$ cat src/rtl/udma_i2c_pkg.sv
// Shared definitions for the uDMA I2C command path: the 4-bit opcode set carried in the
// top nibble of each command word, and the command-arbiter state type.
package udma_i2c_pkg;

  localparam logic [3:0] I2C_CMD_START   = 4'h0;
  localparam logic [3:0] I2C_CMD_WAIT    = 4'h1;
  localparam logic [3:0] I2C_CMD_STOP    = 4'h2;
  localparam logic [3:0] I2C_CMD_RD_ACK  = 4'h4;
  localparam logic [3:0] I2C_CMD_RD_NACK = 4'h6;
  localparam logic [3:0] I2C_CMD_WR      = 4'h8;
  localparam logic [3:0] I2C_CMD_EOT     = 4'h9;
  localparam logic [3:0] I2C_CMD_WAIT_EV = 4'hA;
  localparam logic [3:0] I2C_CMD_RPT     = 4'hC;
  localparam logic [3:0] I2C_CMD_CFG     = 4'hE;

  typedef enum logic [0:0] {
    IDLE   = 1'b0,
    LOCKED = 1'b1
  } arb_state_e;

  // Opcodes that end a bus transaction and therefore release the channel lock.
  function automatic logic is_release_op(input logic [3:0] op);
    return (op == I2C_CMD_STOP) || (op == I2C_CMD_EOT);
  endfunction

endpackage

$ cat src/rtl/udma_i2c_rr_pick.sv
// Combinational round-robin select: picks the first asserted request at or after ptr,
// wrapping modulo NB_REQ, and returns it both one-hot and as an index.
module udma_i2c_rr_pick #(
  parameter int unsigned NB_REQ = 2,
  localparam int unsigned ID_W  = $clog2(NB_REQ)
) (
  input  logic [NB_REQ-1:0] req,
  input  logic [ID_W-1:0]   ptr,
  output logic [NB_REQ-1:0] gnt,
  output logic [ID_W-1:0]   id
);

  always_comb begin
    int unsigned idx;
    logic        found;
    gnt   = '0;
    id    = '0;
    idx   = 0;
    found = 1'b0;
    for (int unsigned k = 0; k < NB_REQ; k++) begin
      idx = (32'(ptr) + k) % NB_REQ;
      if (!found && req[idx]) begin
        found    = 1'b1;
        gnt[idx] = 1'b1;
        id       = ID_W'(idx);
      end
    end
  end

endmodule

$ cat src/rtl/udma_i2c_cmd_arbiter.sv
// Shares the uDMA I2C command channel between NB_REQ requesters, granting whole
// START..STOP/EOT transactions atomically with a stall timeout and a software abort.
module udma_i2c_cmd_arbiter
  import udma_i2c_pkg::*;
#(
  parameter int unsigned NB_REQ = 2,
  parameter int unsigned CMD_W  = 32,
  parameter int unsigned TO_W   = 16,
  localparam int unsigned ID_W  = $clog2(NB_REQ)
) (
  input  logic                    clk_i,
  input  logic                    rst_i,
  input  logic                    abort_i,
  input  logic [TO_W-1:0]         cfg_timeout_i,
  input  logic [NB_REQ*CMD_W-1:0] req_cmd_i,
  input  logic [NB_REQ-1:0]       req_valid_i,
  output logic [NB_REQ-1:0]       req_ready_o,
  output logic [CMD_W-1:0]        cmd_o,
  output logic                    cmd_valid_o,
  input  logic                    cmd_ready_i,
  output logic                    busy_o,
  output logic [ID_W-1:0]         owner_o,
  output logic [NB_REQ-1:0]       done_o,
  output logic                    timeout_o
);

  arb_state_e      state_q, state_d;
  logic [ID_W-1:0] owner_q, owner_d;
  logic [ID_W-1:0] ptr_q, ptr_d;
  logic [TO_W-1:0] cnt_q, cnt_d;

  logic [NB_REQ-1:0] pick_gnt;
  logic [ID_W-1:0]   pick_id;
  logic              pick_any;

  logic [CMD_W-1:0] own_cmd;
  logic             own_valid;
  logic             locked;
  logic             hs;
  logic             rel;
  logic             stall;
  logic [TO_W-1:0]  cnt_inc;
  logic [TO_W-1:0]  cnt_nxt;
  logic             expire;
  logic [ID_W-1:0]  ptr_after_owner;

  udma_i2c_rr_pick #(
    .NB_REQ (NB_REQ)
  ) u_rr_pick (
    .req (req_valid_i),
    .ptr (ptr_q),
    .gnt (pick_gnt),
    .id  (pick_id)
  );

  assign pick_any = |pick_gnt;

  assign locked    = (state_q == LOCKED);
  assign own_cmd   = req_cmd_i[CMD_W*32'(owner_q) +: CMD_W];
  assign own_valid = req_valid_i[owner_q];
  assign hs        = locked && own_valid && cmd_ready_i;
  assign rel       = hs && is_release_op(own_cmd[CMD_W-1 -: 4]);
  // Only an absent owner counts as a stall; downstream backpressure never does.
  assign stall     = locked && !own_valid;

  assign cnt_inc = (&cnt_q) ? cnt_q : cnt_q + 1'b1;
  assign cnt_nxt = hs ? '0 : (stall ? cnt_inc : cnt_q);
  // A normal release in the same cycle wins over expiry.
  assign expire  = locked && !rel && (cfg_timeout_i != '0) && (cnt_nxt >= cfg_timeout_i);

  assign ptr_after_owner = (owner_q == ID_W'(NB_REQ - 1)) ? '0 : owner_q + 1'b1;

  always_comb begin
    cmd_o       = '0;
    cmd_valid_o = 1'b0;
    req_ready_o = '0;
    done_o      = '0;
    timeout_o   = 1'b0;
    busy_o      = locked;
    owner_o     = owner_q;
    if (locked) begin
      cmd_valid_o          = own_valid;
      cmd_o                = own_valid ? own_cmd : '0;
      req_ready_o[owner_q] = cmd_ready_i;
      done_o[owner_q]      = rel && !abort_i;
      timeout_o            = expire && !abort_i;
    end
  end

  always_comb begin
    state_d = state_q;
    owner_d = owner_q;
    ptr_d   = ptr_q;
    cnt_d   = cnt_q;
    unique case (state_q)
      IDLE: begin
        cnt_d = '0;
        if (!abort_i && pick_any) begin
          state_d = LOCKED;
          owner_d = pick_id;
        end
      end
      LOCKED: begin
        cnt_d = cnt_nxt;
        if (abort_i) begin
          state_d = IDLE;
        end else if (rel || expire) begin
          state_d = IDLE;
          ptr_d   = ptr_after_owner;
        end
      end
    endcase
  end

  always_ff @(posedge clk_i) begin
    if (rst_i) begin
      state_q <= IDLE;
      owner_q <= '0;
      ptr_q   <= '0;
      cnt_q   <= '0;
    end else begin
      state_q <= state_d;
      owner_q <= owner_d;
      ptr_q   <= ptr_d;
      cnt_q   <= cnt_d;
    end
  end

endmodule
$ cat config.mk
export PLATFORM = asap7
export DESIGN_NAME = udma_i2c_cmd_arbiter
export DESIGN_NICKNAME = d
export VERILOG_FILES = /design/src/rtl/udma_i2c_pkg.sv /design/src/rtl/udma_i2c_rr_pick.sv /design/src/rtl/udma_i2c_cmd_arbiter.sv
export SDC_FILE = /design/constraint.sdc
export NUM_CORES = 1
export LEC_CHECK = 0
export ABC_AREA = 1
export BUFFER_PORTS_ARGS = -buffer_cell BUFx2_ASAP7_75t_R
export CORE_ASPECT_RATIO = 0.75
export CORE_MARGIN = 1
export CORE_UTILIZATION = 40
export CORNER = BC
export DETAILED_ROUTE_END_ITERATION = 6
export PLACE_DENSITY = 0.64
export SLEW_MARGIN = 0
export SYNTH_ARGS = -nofsm -noshare
export SYNTH_HDL_FRONTEND = slang
export SYNTH_SLANG_ARGS = --single-unit
$ cat constraint.sdc
# times in ps, capacitances in fF
create_clock -name clk_i -period 410 [get_ports clk_i]
set_input_delay 0 -clock clk_i [delete_from_list [all_inputs] [get_ports clk_i]]
set_output_delay 0 -clock clk_i [all_outputs]
set_load 3 [all_outputs]
## Word-level counts from Yosys, hierarchy flattened

Index checks and enable logic that the tools add are counted.

- Shift operators: 1
- Reductions and logical operators: 25
- Multiplexer cells: 32
- Bitwise logic cells: 5
- Add/subtract/negate cells: 3
- Magnitude comparators: 7
- Equal/unequal tests: 2

Operators by type and width:

| kind | count |
|---|---|
| 2-to-1 mux 32 bit | 2 |
| indexed part select 64 x 7 -> 32 bit | 1 |
| 2-to-1 mux 16 bit | 3 |
| case mux 16 bit (2 select lines) | 1 |
| 2-to-1 mux 1 bit | 18 |
| adder 16 x 1 -> 16 bit (second input constant) | 1 |
| greater-or-equal comparator 16 bit | 1 |
| AND reduction 16 bit | 1 |
| nonzero test 16 bit | 1 |
| logical AND 1 bit | 14 |
| 2-to-1 mux 2 bit | 4 |
| < comparator 1 x 2 -> 1 bit (second input constant) | 3 |
| AND 2 bit | 2 |
| equality test 4 x 2 -> 1 bit (second input constant) | 1 |
| equality test 4 bit (second input constant) | 1 |
| zero test 1 bit | 4 |
| demux 1 bit (select 1 bit) | 3 |
| greater-or-equal comparator 1 bit (second input constant) | 3 |
| AND reduction 3 bit | 1 |
| adder 1 bit (second input constant) | 2 |
| logical OR 1 bit | 2 |
| inverter 1 bit | 2 |
| bitwise OR 2 bit | 1 |
| case mux 1 bit (2 select lines) | 1 |
| 2 further kinds | 2 |

- Word-level logic and storage cells: 79
- Bits in registers: 19

## Longest topological paths before layout

Gate-level depths: netlist (run 1).

- Depth in word-level cells: 13
- Gate-level depth with buffers: 18
- Mapped depth without buffers: 17

## Hierarchy

A second synthesis (run 1) with hierarchy kept.

- Cell total of the unflattened synthesis: 399
- Area, all modules: 41.743 µm²

By module, submodules not included:

| module | sequential area each (µm²) | area each (µm²) | instances | cells each |
|---|---|---|---|---|
| udma_i2c_cmd_arbiter | 5.540 | 41.261 | 1 | 393 |
| udma_i2c_rr_pick | 0.000 | 0.481 | 1 | 6 |

## Least setup slack after synthesis (run 1)

OpenSTA, ideal clock, no wires.

- Path type: register to register
- Start point: register cnt_q[9]
- End point: register ptr_q
- Clock period less this slack: 305.2 ps
- Stages on the path, launching flop included: 16
- Setup time: 15.4 ps
- Arrival: 289.8 ps
- Required time: 394.6 ps
- Slack: 104.8 ps
- Cell sequence: DFFHQNx1 -> NOR2x2 -> NAND2x2 -> NOR2x2 -> NAND2x1 -> NAND2x2 -> OAI21x1 -> NAND2x1 -> XOR2x2 -> OAI21x1 -> OAI21x1 -> OAI21x1 -> AOI21x1 -> OAI21x1 -> AND2x4 -> NOR2x2

- Longest elaborated chain between the ends: 8
- Elaborated cells between the ends (all ways): 9
- Classes of those cells: add/sub: 1; order compare: 1; mux: 3; reduce/logical: 4

RTL lines:

| item | line | source |
|---|---|---|
| from (decl) | udma_i2c_cmd_arbiter.sv:30 | `logic [TO_W-1:0] cnt_q, cnt_d;` |
| from (signal assigned) | udma_i2c_cmd_arbiter.sv:125 | `cnt_q <= cnt_d;` |
| adder 16 x 1 -> 16 bit / AND reduction 16 bit (equally long branches) | udma_i2c_cmd_arbiter.sv:66 | `assign cnt_inc = (&cnt_q) ? cnt_q : cnt_q + 1'b1;` |
| 2-to-1 mux 16 bit | udma_i2c_cmd_arbiter.sv:66 |  |
| 2-to-1 mux 16 bit (*) (2 in a row) | udma_i2c_cmd_arbiter.sv:67 | `assign cnt_nxt = hs ? '0 : (stall ? cnt_inc : cnt_q);` |
| greater-or-equal comparator 16 bit (*) | udma_i2c_cmd_arbiter.sv:69 | `assign expire = locked && !rel && (cfg_timeout_i != '0) && (cnt_nxt >= cfg_timeout_i);` |
| logical AND 1 bit (*) | udma_i2c_cmd_arbiter.sv:69 |  |
| logical OR 1 bit (*) | udma_i2c_cmd_arbiter.sv:107 | `end else if (rel \|\| expire) begin` |
| AND reduction 3 bit (no line) (*) | - |  |
| to (signal assigned) | udma_i2c_cmd_arbiter.sv:124 | `ptr_q <= ptr_d;` |
| to (decl) | udma_i2c_cmd_arbiter.sv:29 | `logic [ID_W-1:0] ptr_q, ptr_d;` |

Mark *: on every way between the ends. The rest lies on a longest branch, timed or not.
A chain may end at the register's enable or synchronous reset.

## Worst setup path in the final report (run 1)

- Start point: register owner_q (netlist: owner_o)
- End point: output port timeout_o

- Longest elaborated chain between the ends: 11
- Elaborated cells between the ends (all ways): 20
- Classes of those cells: order compare: 1; eq/ne: 2; shift: 1; mux: 5; reduce/logical: 11

RTL lines:

| item | line | source |
|---|---|---|
| from (decl) | udma_i2c_cmd_arbiter.sv:28 | `logic [ID_W-1:0] owner_q, owner_d;` |
| from (signal assigned) | udma_i2c_cmd_arbiter.sv:123 | `owner_q <= owner_d;` |
| parallel branches: the longest is 8 deep, another holds greater-or-equal comparator 16 bit | - |  |
| logical AND 1 bit (*) | udma_i2c_cmd_arbiter.sv:69 |  |
| logical AND 1 bit (*) | udma_i2c_cmd_arbiter.sv:86 | `timeout_o = expire && !abort_i;` |
| 2-to-1 mux 1 bit (*) | udma_i2c_cmd_arbiter.sv:81 | `if (locked) begin` |
| to (decl) | udma_i2c_cmd_arbiter.sv:24 | `output logic timeout_o` |

Every way passes the cells marked *. The select of a mux whose other input is x is not followed.

==> results.cfg, run 1 <==
[cts]
cts_sinks = 19
numCtsBuffers = 3
cts_max_path_buffers = 2
cts-root-buf = BUFx4
clkLatencyLatePin_ps = 40
path_clk_slew_ps = 18
cts_tree = built
cts_resized = 0
htree_num_levels = 1

[logic_synthesis]
yosys-top-cells-area = AND2x2 (13%), DFFHQNx1 (13%), AOI21x1 (11%)
netlist_area_sq_um = 42.82
syn_nets = 499
ys_types = 31
synth_top_cell_area_share_pct = 13.07
synth-seq-cells = 19
yosysTopAreaCell = AND2x2
ys_seq_area_share_pct = 12.94
syn_inst = 413
ys_warn_count = 1
syn_area_per_cell_sq_um = 0.1037

[routing]
drt-total-wl_um = 1057
dr_wl_m4_um = 98
wl_m2_um = 424
drt_iter0_drc = 76
m3WireLength_um = 451
drt.antenna.violating_nets = 0
wl_per_cell_um = 1.765
drcViolationCount = 0
vias = 3802
drtPass1Iterations = 3
post_drt_via_cell_ratio = 6.347

[setup_path]
end_kind = output pin
arrival_ps = 396
cp-start-kind = flop
worst_ep_required_time_ps = 410
worstSetupPathType = reg -> out
crit_fanout = 37

[run_status]
status = finished clean

[placement]
gp_congestion = 0.5500
numPortBuffers = 125
hpwl_um = 895.3

[layout]
final_layout_size_suffix_gt1_share_pct = 44.67
num-nets-final = 622
fillCellCount = 570
syn_to_final_growth_pct = 24.69
antenna_cells = 0

[global_routing]
grt_util_m2_pct = 20.26
first_global_vias = 3679
grt_util_m4_pct = 2.604
grt_usage_pct = 8.574
grt_max_degree = 38
grt-ovfl-total = 0
m3_usage_pct = 15.62
grt_pass1_wl_um = 1735
top_usage_layer = M2

[power]
power_uw = 218.5
p_per_area_nw_per_um2 = 4093
p_leak_nw = 34.42
peakVddDrop_uv = 1437

[sta]
hold_viol_final = 0
min_period_ps = 395.9
tightest_slew_ps = 132.2
slew_headroom_pct = 58.69
grt_setup_unrepaired = no
tns_ps = 0
final.period_utilization_pct = 96.55
fmax_mhz = 2526
drv_slew = 0
clock_skew_ps = 2.602
final-setup-viol-count = 0

[die]
die_y_um = 10.96
dieArea_sq_um = 152.9
initial_core_util_pct = 41.72
coreArea_sq_um = 102.6
die_w_um = 13.95
ios = 126
rows = 32

[run]
drv_cap = 0

[min_path]
min_path_type = in -> reg
[placed cells by master (no fill, tap or decap)]
cell type / count
AOI22x1: 1
NAND3x1: 11
AND2x4: 1
AND3x1: 9
OR3x1: 1
NAND3x2: 1
INVx1: 55
BUFx4: 3
OR2x2: 1
AO21x1: 31
XOR2x1: 1
AOI21x1: 39
OA211x2: 2
AOI211x1: 1
XOR2x2: 6
MAJx2: 2
BUFx2: 134
INVx2: 6
AND2x2: 64
OR4x1: 3
BUFx3: 3
DFFHQNx1: 19
OR5x1: 2
NOR2x2: 9
NOR2x1: 43
NAND2x2: 6
OAI21x1: 35
NOR3x1: 3
OA21x2: 1
NAND2x1: 36
AND4x1: 6
[kinds of logic (layout without fill, tap and decap cells)]
| kind of cell | count (synthesis) | after routing | share of synthesized area [%] |
|---|---|---|---|
| AND/OR/NAND/NOR | 196 | 196 | 45.52 |
| AO/OA/AOI/OAI | 110 | 110 | 28.02 |
| buffers and inverters | 79 | 201 | 10.25 |
| flip-flops | 19 | 19 | 12.94 |
| XOR/XNOR | 7 | 7 | 2.656 |
| adder cells (fa/ha/maj) | 2 | 2 | 0.6129 |
[path summary, 6_finish.rpt]
| path | start | end | slack [ps] | cells after the start |
|---|---|---|---|---|
| max reg2reg | owner_o | busy_o | 43 | 17 |
| max | owner_o | timeout_o | 14 | 15 |
| min reg2reg | ptr_q | ptr_q | 55 | 2 |
| min | req_valid_i[0] | busy_o | 5 | 6 |
[final cells by class]
cell class | count | area (sq um) | share of cell area (%)
clock buffers | 4 | 0.3791 | 0.7100
flip-flops and latches | 19 | 5.540 | 10.38
well taps | 64 | 1.866 | 3.495
inverters | 61 | 2.756 | 5.161
repair buffers | 136 | 9.958 | 18.65
multi-input cells | 315 | 32.89 | 61.61
[flip-flops by register name, summed over array words and instances (netlist names)]
signal / flops
cnt_q: 16
busy_o: 1
owner_o: 1
ptr_q: 1
[where the power goes]
group          total [mW]  switching [mW]  internal (mW)
logic               0.102          0.0514         0.0509
registers          0.0713        0.000986         0.0703
clock network      0.0449          0.0241         0.0208
[cell usage after synthesis]
cell	number
AND2x2	64
AND2x4	1
AND3x1	9
AND4x1	6
AO21x1	31
AOI211x1	1
AOI21x1	39
AOI22x1	1
BUFx2	12
BUFx3	2
BUFx6f	4
DFFHQNx1	19
INVx1	55
INVx2	6
MAJx2	2
NAND2x1	36
NAND2x2	6
NAND3x1	11
NAND3x2	1
NOR2x1	43
NOR2x2	9
NOR3x1	3
OA211x2	2
OA21x2	1
OAI21x1	35
OR2x2	1
OR3x1	1
OR4x1	3
OR5x1	2
XOR2x1	1
XOR2x2	6
[metrics by stage]
step | cell area, sq um | instances | hold WS (ps) | utilization, % | setup WS (ps)
6_report | 53.39 | 599 | 5.052 | 52.02 | 14.14
5_1_grt | 53.39 | 599 | 7.458 | 52.02 | 10.09
4_1_cts | 53.39 | 599 | 4.945 | 52.02 | 31.14
3_5_place_dp | 52.43 | 587 | 8.651 | 51.08 | 59.52
3_3_place_gp | 52.43 | 587 | 8.907 | 51.08 | 64.58
2_1_floorplan | 42.82 | 413 | -5.266 | - | 104.8
[worst max-delay path, stage by stage, from the launching register on]
cell and delay, ps:
DFFHQNx1 47, INVx1 18, BUFx3 33, NOR2x1 18
OAI21x1 30, AOI21x1 25, NAND2x1 20, NOR2x1 11
OAI21x1 20, NOR2x1 14, OAI21x1 17, NOR3x1 16
OAI21x1 12, AOI21x1 13, AND2x2 19, BUFx2 17
[per-layer routing]
metal / up-vias / part of all wire (%)
M1: 1565 / -
M4: 82 / 9.3
M6: 0 / 0
M5: 0 / 7.8
M7: - / 0
M3: 220 / 43
M2: 1935 / 40
[what timing repair did]
item	in CTS	in global routing
setup buffers	0	0
endpoints found under the hold margin	4	0
hold buffers	8	0
Note: power is estimated with default switching activity, not from simulation.
==> run 2, diff against run 1 <==
--- a/config.mk
+++ b/config.mk
@@ -7,6 +7,7 @@
 export LEC_CHECK = 0
 export ABC_AREA = 1
 export BUFFER_PORTS_ARGS = -buffer_cell BUFx2_ASAP7_75t_R
+export CAP_MARGIN = 40
 export CORE_ASPECT_RATIO = 0.75
 export CORE_MARGIN = 1
 export CORE_UTILIZATION = 40
==> constraint.sdc (replaced) <==
# times in ps, capacitances in fF
create_clock -name clk_i -period 410 [get_ports clk_i]
set_input_delay 0 -clock clk_i [delete_from_list [all_inputs] [get_ports clk_i]]
set_output_delay 0 -clock clk_i [all_outputs]
set_load 5 [all_outputs]
==> run 2 against run 1 <==
- critical path type unchanged
- highest routed layer unchanged
- combinational power up 4%
- global-route usage down 0.11 points
- routed wire length down 1.0%
==> results.cfg, run 2 (same netlist as run 1, synthesis figures left out) <==
[layout]
regMostFlops = cnt_q
layout_commonest_cell = BUFx2
final_layout_size_suffix_gt1_share_pct = 44.67
num-nets-final = 622
layout_common_cells = BUFx2 (134), AND2x2 (64), INVx1 (55)
largest_reg_flops = 16
antenna_cells = 0
utilization_pct = 52.02
syn_to_final_growth_pct = 24.69
fillCellCount = 558

[global_routing]
grt_max_degree = 38
first_global_vias = 3736
grt_usage_pct = 8.460
grt_pass1_wl_um = 1704
grt-ovfl-total = 0

[setup_path]
reg2regPathDepth = 17
ff2ff_setup_slack_ps = 59
reg2reg_to = busy_o
crit_chain = INVx1, BUFx3, NOR2x1, OAI21x1, AOI21x1, NAND2x1, NOR2x1, OAI21x1, NOR2x1, OAI21x1, NOR3x1, OAI21x1, AOI21x1, AND2x2, BUFx2
worstSetupPathType = reg -> out
cpPeakStageDelay_ps = 47
slowest_stage = DFFHQNx1
arrival_ps = 383
cp-startpoint = owner_o
r2r_start = owner_o
critical_path.endpoint = timeout_o
cp-start-kind = flop
worst_ep_required_time_ps = 410
crit_path_frequent_cell = OAI21x1
end_kind = output pin
crit_fanout = 37

[min_path]
min_path_type = in -> reg
whs_path_depth = 6

[run_status]
status = finished clean

[die]
die_w_um = 13.95
coreArea_sq_um = 102.6
dieArea_sq_um = 152.9
die_y_um = 10.96
initial_core_util_pct = 41.72
ios = 126
rows = 32

[sta]
final-setup-viol-count = 0
slew_headroom_pct = 58.13
grt_setup_unrepaired = no
tns_ps = 0
drv_slew = 0
hold_viol_final = 0
timing.hold.ws_ps = 6.774
final.period_utilization_pct = 93.36
min_period_ps = 382.8
clock_skew_ps = 2.227
tightest_slew_ps = 134.0
fmax_mhz = 2613

[cts]
htree_num_levels = 1
cts_max_path_buffers = 2
path_clk_slew_ps = 17
cts_tree = built
cts-root-buf = BUFx4
numCtsBuffers = 3
clkLatencyLatePin_ps = 40
cts_sinks = 19

[routing]
drt_iter0_drc = 45
wl_per_cell_um = 1.746
drt.antenna.violating_nets = 0
drt-total-wl_um = 1046
post_drt_via_cell_ratio = 6.369
vias = 3815
drcViolationCount = 0
drtPass1Iterations = 4

[placement]
numPortBuffers = 125
gp_congestion = 0.5538
hpwl_um = 881.8

[run]
drv_cap = 0

[power]
peakVddDrop_uv = 1244
p_per_area_nw_per_um2 = 4160
p_leak_nw = 34.42
## run 2: cell type report
cell class	count	area [sq um]	share of cell area [%]
tap	64	1.866	3.495
sequential	19	5.540	10.38
clock buffer	4	0.3791	0.7100
inverter	61	2.756	5.161
timing repair buffer	136	9.958	18.65
multi-input combinational	315	32.89	61.61
## run 2: what timing repair did
item | in CTS | in global routing
hold endpoints to repair | 4 | 0
endpoints found under the setup margin | 0 | 0
gates resized for setup | 0 | 0
setup buffers | 0 | 0
hold buffers | 8 | 0
## run 2: power by group
group / internal, mW / total, mW / switching [mW]
logic: 0.0509 / 0.106 / 0.0554
clock network: 0.0208 / 0.0444 / 0.0237
registers: 0.0704 / 0.0714 / 0.000978
total: 0.142 / 0.222 / 0.0800
## run 2: worst min path at each step
stage,slack (ps),to,from
4_1_cts,5,busy_o,req_valid_i[0]
2_1_floorplan,-5,busy_o,rst_i
5_1_grt,7,busy_o,req_valid_i[0]
6_report,7,busy_o,req_valid_i[0]
3_3_place_gp,9,busy_o,rst_i
3_5_place_dp,9,busy_o,rst_i
## run 2: critical path: cells and delay by family (launching register included)
| kind | cells | cell delay (ps) |
|---|---|---|
| buffers and inverters | 3 | 75 |
| flip-flops | 1 | 47 |
| AND/OR/NAND/NOR | 6 | 96 |
| AO/OA/AOI/OAI | 6 | 113 |
## run 2: metal layers
metal | up-vias | track usage, % | share of wire (%) | routed length, um
M7 | - | 0 | 0 | 0
M5 | 0 | 3.397 | 7.6 | 79
M1 | 1566 | - | - | -
M3 | 221 | 15.96 | 43 | 449
M4 | 84 | 2.578 | 9.4 | 98
M2 | 1944 | 19.37 | 40 | 418
M6 | 0 | 0 | 0 | 0
## run 2: stage by stage
step | instance area (sq um) | worst slack, ps | power [mW] | instances
after floorplan | 42.82 | 104.8 | 0.1491 | 413
after global placement | 52.43 | 65.12 | 0.1781 | 587
after detailed placement | 52.43 | 59.95 | 0.1788 | 587
after CTS | 53.39 | 28.54 | 0.2244 | 599
after global routing | 53.39 | 5.916 | 0.2305 | 599
final | 53.39 | 27.23 | 0.2221 | 599
==> run 3, diff against run 2 <==
--- a/config.mk
+++ b/config.mk
@@ -5,7 +5,6 @@
 export SDC_FILE = /design/constraint.sdc
 export NUM_CORES = 1
 export LEC_CHECK = 0
-export ABC_AREA = 1
 export BUFFER_PORTS_ARGS = -buffer_cell BUFx2_ASAP7_75t_R
 export CAP_MARGIN = 40
 export CORE_ASPECT_RATIO = 0.75
==> run 3 against run 2 <==
- sequential power hardly changed
- total power is 7.2% lower
- combinational power fell by 17%
- die area decreased by 6.1%
- largest cell class unchanged
- highest routed layer unchanged
- worst hold slack lost 3.5 ps
- clock power rose by 5.2%
- setup slack got worse by 3.7 ps
- largest power group unchanged
- area after synthesis shrank 7.3%
- critical path depth down 5
- routed wire length up 9.2%
- clock skew up 0.55 ps
- sequential share of layout area increased by 0.71 points
==> results.cfg, run 3 <==
[setup_path]
crit_chain = INVx1, AO21x2, OR3x1, OA211x2, OR5x1, OA211x2, OAI21x1, AO21x1, AND3x1, BUFx2
arrival_ps = 387
worst_ep_required_time_ps = 410
worstSetupPathType = reg -> out
cpPeakStageDelay_ps = 64
cp_top_family = compound AO/OA/AOI/OAI gates
end_kind = output pin
cp-start-kind = flop
crit_fanout = 14
crit_path_frequent_cell = OA211x2
slowest_stage = DFFHQNx1
path_buf_inv = 2

[routing]
post_drt_via_cell_ratio = 7.310
drtPass1Iterations = 3
drcViolationCount = 0
vias = 3940
drt.antenna.violating_nets = 0
wl_per_cell_um = 2.119
drt_iter0_drc = 98
drt-total-wl_um = 1142

[placement]
place_area_sq_um = 48.84
hpwl_um = 917
pre_cts_slack_ps = 42.40
numPortBuffers = 125
gp_congestion = 0.5764

[sta]
tns_ps = 0
final.period_utilization_pct = 94.27
min_period_ps = 386.5
drv_slew = 0
slew_headroom_pct = 66.63
clock_skew_ps = 2.781
fmax_mhz = 2587
hold_viol_final = 0
grt_setup_unrepaired = no
tightest_slew_ps = 106.8
final-setup-viol-count = 0
setup_ws_ps = 23.49

[power]
p_seq_share_pct = 34.6
p_per_area_nw_per_um2 = 4128
switching_share_pct = 34.00
pwr-share-clk_pct = 22.6
p_comb_share_pct = 42.7
power_switching_uw = 70.10
p_leak_nw = 32.08
peakVddDrop_uv = 1475
p_int_uw = 136.1

[die]
initial_core_util_pct = 41.42
coreArea_sq_um = 95.82
die_y_um = 10.63
ios = 126
dieArea_sq_um = 143.5
rows = 31
die_w_um = 13.50

[layout]
layout_common_cells = BUFx2 (135), AND3x1 (48), AND2x2 (45)
design_area_sq_um = 49.95
largest_reg_flops = 16
syn_to_final_growth_pct = 25.86
antenna_cells = 0
layout_commonest_cell = BUFx2
regMostFlops = cnt_q
num-nets-final = 564
final_layout_size_suffix_gt1_share_pct = 50.73

[cts]
numCtsBuffers = 3
cts_sinks = 19
path_clk_slew_ps = 19
cts_tree = built
cts-root-buf = BUFx4
htree_num_levels = 1
cts_setup_buffers = 0
cts_max_path_buffers = 2
clkLatencyLatePin_ps = 41

[logic_synthesis]
synth_common_cells = AND3x1 (48), AND2x2 (45), AO21x1 (43), INVx1 (32), BUFx2 (21)
syn_inst = 360
synth_top_cell_area_share_pct = 13.96
netlist_area_sq_um = 39.69
synth-seq-cells = 19
synthFlopType = DFFHQNx1
syn_area_per_cell_sq_um = 0.1102
yosys-top-cells-area = DFFHQNx1 (14%), AND3x1 (11%), AND2x2 (9.9%)
ys_seq_area_share_pct = 13.96
synthArstFlopShare_pct = 0
synth_most_common_cell = AND3x1
ys_warn_count = 1
syn_nets = 446
ys_types = 39
yosysTopAreaCell = DFFHQNx1

[global_routing]
first_global_vias = 3605
grt-ovfl-total = 0
grt_max_degree = 43
grt_usage_pct = 9.392
grt_pass1_wl_um = 1733

[run]
drv_cap = 0

[min_path]
min_path_type = in -> reg

[run_status]
status = finished clean
==> run 3: cell types whose count changed in the layout (fill, tap and decap cells not counted), moves of 12 or more <==
cell	previous run	this run
AND2x2	64	45
OA211x2	2	14
OAI21x1	35	5
NOR2x1	43	8
AND3x1	9	48
NAND2x1	36	5
INVx1	55	32
OR3x1	1	15
AOI21x1	39	2
==> run 3: stage by stage <==
step,std cells,hold WS [ps],power (mW),utilization (%)
5_1_grt,539,4.433,0.2113,52.13
3_3_place_gp,526,14.68,0.1597,50.97
4_1_cts,539,2.973,0.2063,52.05
2_1_floorplan,360,-3.680,0.1326,-
3_5_place_dp,526,15.06,0.1600,50.97
6_report,539,3.249,0.2062,52.13
==> run 3: metal layers <==
metal	share of wire [%]	vias up	global-route usage [%]	routed length, um
M3	41	291	16.80	469
M4	11	103	3.929	131
M1	-	1561	-	-
M7	0	-	0	0
M2	38	1985	21.50	433
M6	0	0	0	0
M5	9.4	0	3.819	107
==> run 3: final timing paths <==
path	to	slack, ps	from	cells past startpoint
hold reg to reg	ptr_q	50	ptr_q	2
hold / removal	cnt_q[12]	3	rst_i	4
setup reg to reg	ptr_q	47	owner_o	11
setup / recovery	timeout_o	23	owner_o	10
==> run 3: tightest hold or removal path, delay by kind of cell <==
kind,cells,cell delay [ps]
buf+inv,2,24
simple gates,2,32
==> run 3: area by class of cell <==
cell class / count / area (sq um)
multi-input combinational: 282 / 30.53
clock buffer: 4 / 0.3791
tap: 62 / 1.808
timing repair buffer: 140 / 10.29
inverter: 32 / 1.400
fill: 509 / 45.87
sequential: 19 / 5.540
==> run 3: kinds of logic (layout without fill, tap and decap cells) <==
group           after synthesis  count (layout)  synth area share (%)
simple gates                171             171                 41.40
xor+xnor                      7               7                 2.829
flops                        19              19                 13.96
buf+inv                      59             176                 9.295
compound gates              102             102                 31.85
fa+ha+maj                     2               2                0.6613
==> run 3: power groups by stage <==
stage / registers [mW] / logic [mW] / clock network, mW
2_1_floorplan: 0.0730 / 0.0596 / 0
3_3_place_gp: 0.0741 / 0.0856 / 0
3_5_place_dp: 0.0741 / 0.0859 / 0
4_1_cts: 0.0715 / 0.0878 / 0.0471
5_1_grt: 0.0714 / 0.0916 / 0.0483
6_report: 0.0714 / 0.0881 / 0.0467
==> run 3: repair_timing <==
action,4_1_cts,5_1_grt
hold buffers,9,0
endpoints found under the hold margin,8,0
resized for setup,0,2
endpoints found under the setup margin,0,1
